File: config.mk
export PLATFORM = asap7
export DESIGN_NAME = write_back_stage
export DESIGN_NICKNAME = d
export VERILOG_FILES = /design/src/rtl/write_back_stage_pkg.sv /design/src/rtl/write_back_stage_reg_file.sv /design/src/rtl/write_back_stage.sv
export SDC_FILE = /design/constraint.sdc
export NUM_CORES = 2
export LEC_CHECK = 0
export ABC_AREA = 1
export BUFFER_PORTS_ARGS = -buffer_cell BUFx2_ASAP7_75t_R
export CAP_MARGIN = 20
export CORE_UTILIZATION = 40
export CORNER = TC
export DETAILED_ROUTE_END_ITERATION = 8
export SETUP_SLACK_MARGIN = 5.0
export SYNTH_ARGS = -nofsm -noshare
export SYNTH_HDL_FRONTEND = slang
export SYNTH_HIERARCHICAL = 1
export SYNTH_MINIMUM_KEEP_SIZE = 0
export SYNTH_SLANG_ARGS = --single-unit
File: constraint.sdc
# times in ps, capacitances in fF
create_clock -name CLK -period 1719 [get_ports CLK]
set_input_delay 515.7 -clock CLK [delete_from_list [all_inputs] [get_ports CLK]]
set_output_delay 515.7 -clock CLK [all_outputs]
set_load 1 [all_outputs]
File: src/rtl/write_back_stage_pkg.sv
// Shared definitions for the Y86 write-back stage: status codes, register ids,
// FSM state encoding and default widths.
package write_back_stage_pkg;

  localparam int DATA_WID_DEF   = 64;
  localparam int REG_ID_WID_DEF = 4;
  localparam int NUM_REGS_DEF   = 15;
  localparam int CNT_WID_DEF    = 32;

  // Processor status codes carried down the pipeline.
  typedef enum logic [3:0] {
    SAOK = 4'h1,
    SHLT = 4'h2,
    SADR = 4'h3,
    SINS = 4'h4
  } stat_t;

  // Register identifier meaning "no register".
  localparam logic [3:0] RNONE = 4'hF;

  // Architectural register ids.
  localparam logic [3:0] RRAX = 4'h0;
  localparam logic [3:0] RRCX = 4'h1;
  localparam logic [3:0] RRDX = 4'h2;
  localparam logic [3:0] RRBX = 4'h3;
  localparam logic [3:0] RRSP = 4'h4;
  localparam logic [3:0] RRBP = 4'h5;
  localparam logic [3:0] RRSI = 4'h6;
  localparam logic [3:0] RRDI = 4'h7;
  localparam logic [3:0] R8   = 4'h8;
  localparam logic [3:0] R9   = 4'h9;
  localparam logic [3:0] R10  = 4'hA;
  localparam logic [3:0] R11  = 4'hB;
  localparam logic [3:0] R12  = 4'hC;
  localparam logic [3:0] R13  = 4'hD;
  localparam logic [3:0] R14  = 4'hE;

  // Run / halt / fault state of the processor.
  typedef enum logic [1:0] {
    WB_RUN    = 2'd0,
    WB_HALTED = 2'd1,
    WB_FAULT  = 2'd2
  } wb_state_t;

  // Status recorded on a faulting instruction: ADR is kept, anything
  // else that is neither AOK nor HLT is reported as an invalid instruction.
  function automatic logic [3:0] fault_code(input logic [3:0] stat);
    return (stat == SADR) ? SADR : SINS;
  endfunction

endpackage

File: src/rtl/write_back_stage_reg_file.sv
// Architectural register file: two write ports (M port wins on a shared
// destination) and two combinational read ports with write-through bypass.
// Knows nothing about processor state; callers gate the write enables.
module reg_file
  import write_back_stage_pkg::*;
#(
  parameter int DATA_WID   = DATA_WID_DEF,
  parameter int REG_ID_WID = REG_ID_WID_DEF,
  parameter int NUM_REGS   = NUM_REGS_DEF
) (
  input  logic                  CLK,
  input  logic                  RST_N,
  input  logic                  we_e,
  input  logic [REG_ID_WID-1:0] dst_e,
  input  logic [DATA_WID-1:0]   val_e,
  input  logic                  we_m,
  input  logic [REG_ID_WID-1:0] dst_m,
  input  logic [DATA_WID-1:0]   val_m,
  input  logic [REG_ID_WID-1:0] src_a,
  input  logic [REG_ID_WID-1:0] src_b,
  output logic [DATA_WID-1:0]   val_a,
  output logic [DATA_WID-1:0]   val_b
);

  // Highest valid id; anything above it (RNONE) reads as zero and is never written.
  localparam logic [REG_ID_WID-1:0] LAST_ID = REG_ID_WID'(NUM_REGS - 1);

  logic [DATA_WID-1:0] regs [NUM_REGS];

  // Read one port: zero for out-of-range ids, else bypass the in-flight
  // write (M before E), else the stored value.
  function automatic logic [DATA_WID-1:0] read_port(input logic [REG_ID_WID-1:0] src);
    logic [DATA_WID-1:0] data;
    data = '0;
    if (src <= LAST_ID) begin
      if (we_m && dst_m == src)      data = val_m;
      else if (we_e && dst_e == src) data = val_e;
      else                           data = regs[src];
    end
    return data;
  endfunction

  // Storage update: clear everything on reset, otherwise commit enabled writes.
  // NOTE: the storage is reset on purpose because software may read any register after reset and must see 0.
  always_ff @(posedge CLK) begin
    if (!RST_N) begin
      for (int i = 0; i < NUM_REGS; i++) regs[i] <= '0;
    end else begin
      for (int i = 0; i < NUM_REGS; i++) begin
        // NOTE: non-blocking assignments so every register sees pre-edge values, independent of statement order.
        if (we_m && dst_m == REG_ID_WID'(i))      regs[i] <= val_m;
        else if (we_e && dst_e == REG_ID_WID'(i)) regs[i] <= val_e;
      end
    end
  end

  // Combinational read ports.
  // NOTE: each output is assigned on every path through the block, so no latch is inferred.
  always_comb begin
    val_a = read_port(src_a);
    val_b = read_port(src_b);
  end

endmodule

File: src/rtl/write_back_stage.sv
// Y86 write-back stage: commits valE/valM into the register file, tracks the
// run/halt/fault state and counts retired instructions.
module write_back_stage
  import write_back_stage_pkg::*;
#(
  parameter int DATA_WID   = DATA_WID_DEF,
  parameter int REG_ID_WID = REG_ID_WID_DEF,
  parameter int NUM_REGS   = NUM_REGS_DEF,
  parameter int CNT_WID    = CNT_WID_DEF
) (
  input  logic                  CLK,
  input  logic                  RST_N,
  input  logic                  wb_valid,
  input  logic [3:0]            icode,
  input  logic [3:0]            stat_in,
  input  logic [REG_ID_WID-1:0] dstE,
  input  logic [REG_ID_WID-1:0] dstM,
  input  logic [DATA_WID-1:0]   valE,
  input  logic [DATA_WID-1:0]   valM,
  input  logic [REG_ID_WID-1:0] srcA,
  input  logic [REG_ID_WID-1:0] srcB,
  output logic [DATA_WID-1:0]   valA_out,
  output logic [DATA_WID-1:0]   valB_out,
  output logic [3:0]            cpu_stat,
  output logic                  halted,
  output logic [CNT_WID-1:0]    retired_cnt
);

  localparam logic [REG_ID_WID-1:0] REG_NONE = '1;

  wb_state_t state;
  logic      run;
  logic      commit;
  logic      we_e;
  logic      we_m;

  // icode is carried for visibility only; commit decisions never look at it.
  logic unused_icode;
  assign unused_icode = ^icode;

  // Writes (and the bypass that mirrors them) happen only for a valid AOK
  // instruction while the processor is running.
  assign run    = (state == WB_RUN);
  assign commit = run && wb_valid && (stat_in == SAOK);
  assign we_e   = commit && (dstE != REG_NONE);
  assign we_m   = commit && (dstM != REG_NONE);

  reg_file #(
    .DATA_WID   (DATA_WID),
    .REG_ID_WID (REG_ID_WID),
    .NUM_REGS   (NUM_REGS)
  ) u_reg_file (
    .CLK   (CLK),
    .RST_N (RST_N),
    .we_e  (we_e),
    .dst_e (dstE),
    .val_e (valE),
    .we_m  (we_m),
    .dst_m (dstM),
    .val_m (valM),
    .src_a (srcA),
    .src_b (srcB),
    .val_a (valA_out),
    .val_b (valB_out)
  );

  // Processor state machine with registered status, halted flag and retire counter.
  always_ff @(posedge CLK) begin
    if (!RST_N) begin
      state       <= WB_RUN;
      cpu_stat    <= SAOK;
      halted      <= 1'b0;
      retired_cnt <= '0;
    end else if (run && wb_valid) begin
      if (stat_in == SAOK) begin
        retired_cnt <= retired_cnt + CNT_WID'(1);
      end else if (stat_in == SHLT) begin
        // halt itself retires, then everything freezes
        retired_cnt <= retired_cnt + CNT_WID'(1);
        cpu_stat    <= SHLT;
        state       <= WB_HALTED;
        halted      <= 1'b1;
      end else begin
        cpu_stat <= fault_code(stat_in);
        state    <= WB_FAULT;
        halted   <= 1'b1;
      end
    end
  end

endmodule
### Yosys cells after proc, flatten, opt, wreduce, memory -nomap -nowiden

Memories as Yosys holds them, arrays and structs flattened.
Index checks and enable logic that the tools add are counted.

* memories kept: 1
* input bits: 155
* bits in registers: 39
* bits in writable memories: 960

Memory list
* u_reg_file.regs: depth 15, bits a word 64, rd ports 2, clocked after Yosys merged registers in 0, wr ports 15, line write_back_stage_reg_file.sv:28 `logic [DATA_WID-1:0] regs [NUM_REGS];`

* add/subtract/negate cells: 1
* reduce and logical (&&, ||, !) cells: 44
* equal/unequal tests: 37
* bitwise logic cells: 31
* magnitude comparators: 2
* multiplexer cells: 147

Operator list (number)
* $mux 64: 36
* $mux 1: 106
* $mux 32: 2
* $eq 4x4->1 const B: 14
* $logic_and 1x1->1: 38
* $add 32x1->32 const B: 1
* $eq 4x3->1 const B: 8
* $or 1x1->1: 30
* $eq 4x2->1 const B: 6
* $eq 4x4->1: 4
* $eq 4x1->1 const B: 3
* $le 4x4->1 const B: 2
* $logic_not 4->1: 2
* $ne 4x4->1 const B: 2
* $mux 3: 2
* $reduce_and 2->1: 2
* $logic_not 2->1: 1
* $mux 2: 1
* $reduce_bool 2->1: 1
* $not 1->1: 1

### Longest topological paths before layout

* word-level depth: 10
* depth in mapped cells: 14
* mapped depth without buffers: 13

### By module

The synthesis kept the hierarchy.

Modules (own cells, without submodules)
* reg_file: area an instance 1178.151 sq um, cells an instance 9795, times used 1, seq. area each 279.936 sq um
* write_back_stage: area an instance 39.410 sq um, cells an instance 337, times used 1, seq. area each 11.081 sq um

### Worst setup path after synthesis

OpenSTA, ideal clock, no wires.

* path type: in2out
* from: in stat_in[0]
* to: out valB_out[57]
* stages on the path: 13
* data arrival time: 773.6 ps
* buffers on the path: 2
* setup slack: 429.7 ps
* cells stage by stage: INVx2 NOR2x1 NAND2x2 INVx2 NAND2x1 NOR2x1 OA21x2 AND3x1 NAND2x1 BUFx2 BUFx2 OAI21x1 AOI21x1

* elaborated cells between the ends (all ways): 9
* classes of those cells: 1 x eq/ne; 3 x mux; 5 x reduce/logical

RTL lines
* start, declared: line write_back_stage.sv:15 `input logic [3:0] stat_in,`
* $eq 4x1->1: line write_back_stage.sv:44 `assign commit = run && wb_valid && (stat_in == SAOK);`
* $logic_and 1x1->1: line write_back_stage.sv:44
* $logic_and 1x1->1: line write_back_stage.sv:46 `assign we_m = commit && (dstM != REG_NONE);`
* via we_m: line write_back_stage.sv:35 `logic we_m;`
* $logic_and 1x1->1: line write_back_stage_reg_file.sv:36 `if (we_m && dst_m == src) data = val_m;`
* $mux 64: line write_back_stage_reg_file.sv:36
* $mux 64: line write_back_stage_reg_file.sv:35 `if (src <= LAST_ID) begin`
* end, declared: line write_back_stage.sv:23 `output logic [DATA_WID-1:0] valB_out,`

The timed path passes the listed nets, and every way through them passes these cells.

### Final worst setup path

* from: in stat_in[0]
* to: out valA_out[44]

* elaborated cells between the ends (all ways): 9
* classes of those cells: 1 x eq/ne; 3 x mux; 5 x reduce/logical

RTL lines
* $eq 4x1->1: line write_back_stage.sv:44
* $logic_and 1x1->1: line write_back_stage.sv:44
* $logic_and 1x1->1: line write_back_stage.sv:46
* via we_m: line write_back_stage.sv:35
* $logic_and 1x1->1: line write_back_stage_reg_file.sv:36
* $mux 64: line write_back_stage_reg_file.sv:36
* $mux 64: line write_back_stage_reg_file.sv:35
* end, declared: line write_back_stage.sv:22 `output logic [DATA_WID-1:0] valA_out,`

The timed path passes the listed nets, and every way through them passes these cells.

==> results_dict.tcl <==
set metrics [dict create \
    outcome "complete, but fails checks" \
    violations "max-slew violations" \
    cts_tree "built" \
    post-route-min-period_ps 1577 \
    gp_congestion 0.5914 \
    yosys.area_share.xor_xnor 0.002000 \
    rsz0062_at_grt "false" \
    firstDrtPassIters 7 \
    route.vias.total 94850 \
    path_class "in -> out" \
    fin_setup_tns_ps 0 \
    portBuffers 314 \
    synth-compound-area-share 0.3799 \
    power_leakage_nw 1050 \
    postCtsSetupBuffers 0 \
    ys_seq_elements 998 \
    worstMarginPinSlew_ps 369.8 \
    finalPower_mw 1.824 \
    syn_inst 10130 \
    max_freq_mhz 634.2 \
    cts.clk_slew.worst_paths_ps 16 \
    rrSetupSlack_ps 1090 \
    r2r-end "u_reg_file/regs[11][10]" \
    io_pins 320 \
    die_h_um 57.17 \
    seqCellArea_sq_um 291.0 \
    critPathCapture "valA_out[44]" \
    post_cts_resized 0 \
    slew_viol_final 78 \
    multi_input_area_sq_um 791.8 \
    grt_pass1_wl_um 56170 \
    grt_pass1_vias 82660 \
    cts_root_buf "BUFx16f" \
    cp.arrival_ps 1061 \
    critPathLaunchType "primary input" \
    cts_buffer_depth 3 \
    min_path_type "reg -> reg" \
    cts_max_level 2 \
    clk_latency_ps 108 \
    required_ps 1203 \
    critPathMaxFanout 35 \
    syn-cell-area_sq_um 1218 \
    reg2reg_depth 9 \
    startpoint "stat_in[0]" \
    wirelength_um 40640 \
    max_cap_violations 0 \
    place_hpwl_um 23810 \
    wire_per_inst_um 3.976 \
    cts_sinks 998 \
    ys_seq_area_frac 0.2390 \
    cts_made_buffers 61 \
    fp-row-count 204 \
    grt_start_max_net_pins 152 \
    synth-simple-area-share 0.2683 \
    fillers 14810 \
    drc 0 \
    ant_nets 0 \
    layout-drive-gt1-share 0.1304 \
    post-route-period-util 0.9172 \
    nets 9713 \
    skew_ps 12.17 \
    grt_usage 0.1436 \
    diodes 0 \
    p_per_area_nw_per_um2 1495 \
    r2r-start "state[0]" \
    synth_fp_nets 10290 \
    hold_viol 0 \
    crit_path_end_kind "output port" \
    setup_viol 0 \
    max-vdd-ir-drop_uv 1023 \
    gr-total-overflow 0 \
    die_w_um 57.17 \
    syn_area_per_cell_sq_um 0.1202 \
    cts_hold_buf 0 \
    netlist-cell-type-count 43 \
    synthAdderAreaFrac 0 \
    yosysWarnings 34 \
    coreArea_sq_um 3037 \
    initial_core_util 0.4009 \
    synth_comb_area_leader "compound AO/OA/AOI/OAI gates" \
    die-area_sq_um 3269 \
    slew_headroom -0.1558 \
    vias_per_cell 9.280 \
    initialDrtViolationCount 1374 \
    syn_to_final_growth_pct 0.2315 \
]
-- final cells by class --
class	count	share of cell area
multi-input cells	7205	0.6488
flip-flops and latches	998	0.2385
repair buffers	507	0.04046
inverters	784	0.02878
clock buffers	95	0.02690
well taps	614	0.01467
clock inverters	17	0.001864
tie cells	1	0.00003584
-- Yosys cell counts, drive strengths merged --
library cell | n | share of area
NAND2 | 1299 | 0.094
OA211 | 1 | 0.000096
OAI21 | 1939 | 0.19
OR3 | 67 | 0.0048
DFFHQN | 998 | 0.24
OAI22 | 3 | 0.00036
NOR3 | 11 | 0.0016
BUF | 1144 | 0.082
INV | 784 | 0.028
XNOR2 | 10 | 0.0013
AO221 | 5 | 0.00060
NAND3 | 399 | 0.053
XOR2 | 5 | 0.00067
AO21 | 330 | 0.024
OR4 | 64 | 0.0054
AOI21 | 656 | 0.063
AOI22 | 640 | 0.077
NOR2 | 1058 | 0.077
AOI221 | 2 | 0.00034
AND3 | 33 | 0.0028
OA21 | 132 | 0.011
TIELO | 1 | 0.000036
AND4 | 5 | 0.00043
AND2 | 417 | 0.030
AOI211 | 129 | 0.019
-- power by group --
part           internal [mW]  switching (mW)  total (mW)
Clock                  0.430           0.283       0.713
Sequential             0.707          0.0106       0.718
Combinational          0.125           0.268       0.394
Total                   1.26           0.562        1.82
-- metal layers --
layer  share of wire  routed length, um  GRT usage  vias to the layer above
M7           0.00039                 16  0.0002852                        -
M6            0.0016                 65   0.001635                        6
M5             0.039               1578    0.03430                       24
M4              0.12               4965    0.03820                      878
M3              0.49              20040     0.3017                     7428
M2              0.34              13980     0.3207                    53880
M1                 -                  -          -                    32630
-- kinds of logic after synthesis --
family,after synthesis
buf+inv,1928
compound gates,3837
flops,998
xor+xnor,15
simple gates,3353
other cells,1
-- through the flow --
step / utilization / area [sq um] / cells / hold WS [ps] / worst slack (ps)
after CTS: 0.4006 / 1217 / 10210 / 52.23 / 180.9
after global placement: 0.3888 / 1181 / 10100 / 51.74 / 184.3
after global routing: 0.4019 / 1220 / 10220 / 53.02 / 124.8
after floorplan: - / 1218 / 10130 / 50.31 / 429.7
after detailed placement: 0.3890 / 1181 / 10100 / 52.02 / 180.7
final: 0.4019 / 1220 / 10220 / 51.92 / 142.3
-- layout by cell type (no fill, tap or decap), types with 3 or more instances in the layout --
master | netlist | layout
NAND3x1 | 399 | 399
NAND2x1 | 1285 | 1285
AOI211x1 | 129 | 129
XOR2x2 | 4 | 4
INVx2 | 18 | 14
AND3x4 | 4 | 4
AND2x2 | 414 | 414
BUFx6f | 43 | 57
AOI21x1 | 656 | 656
OAI21x1 | 1939 | 1939
OR4x1 | 64 | 64
BUFx2 | 768 | 317
AND3x2 | 3 | 3
NOR2x2 | 14 | 14
OAI22x1 | 3 | 3
XNOR2x2 | 9 | 9
NOR2x1 | 1044 | 1044
AND3x1 | 26 | 26
BUFx3 | 220 | 106
BUFx24 | 0 | 71
BUFx10 | 1 | 30
AO21x1 | 330 | 329
AOI22x1 | 640 | 640
INVx3 | 4 | 15
BUFx4f | 60 | 6
OR3x1 | 67 | 67
OA21x2 | 132 | 132
AND2x4 | 3 | 3
NAND2x2 | 14 | 14
NOR3x1 | 10 | 10
AO221x2 | 0 | 5
DFFHQNx1 | 998 | 998
INVx8 | 0 | 3
BUFx16f | 0 | 8
INVx4 | 0 | 5
AND4x1 | 4 | 4
BUFx8 | 0 | 5
INVx1 | 762 | 756
INVx5 | 0 | 4
-- worst min path at each step --
stage,startpoint,end,slack (ps),cells after the start
after floorplan,u_reg_file/regs[7][0],u_reg_file/regs[7][0],50,1
after global placement,u_reg_file/regs[7][24],u_reg_file/regs[7][24],52,1
after detailed placement,u_reg_file/regs[7][51],u_reg_file/regs[7][51],52,1
after CTS,u_reg_file/regs[2][58],u_reg_file/regs[2][58],52,1
after global routing,u_reg_file/regs[7][16],u_reg_file/regs[7][16],53,1
final,u_reg_file/regs[7][43],u_reg_file/regs[7][43],52,1
-- state kept, by name, summed over array words and instances (netlist names) --
signal           count
retired_cnt         32
state                2
u_reg_file/regs    960
cpu_stat             3
halted               1
-- critical path: stages --
cell and delay [ps]:
BUFx2 19, INVx2 13, NOR2x1 16, NAND2x2 19, INVx2 12, NAND2x1 34
NOR2x1 45, OAI21x1 18, NOR3x1 70, BUFx10 59, BUFx24 57, AOI21x1 34
OAI21x1 27, AOI21x1 18, BUFx2 28
Power figures use the tool's default switching activity.
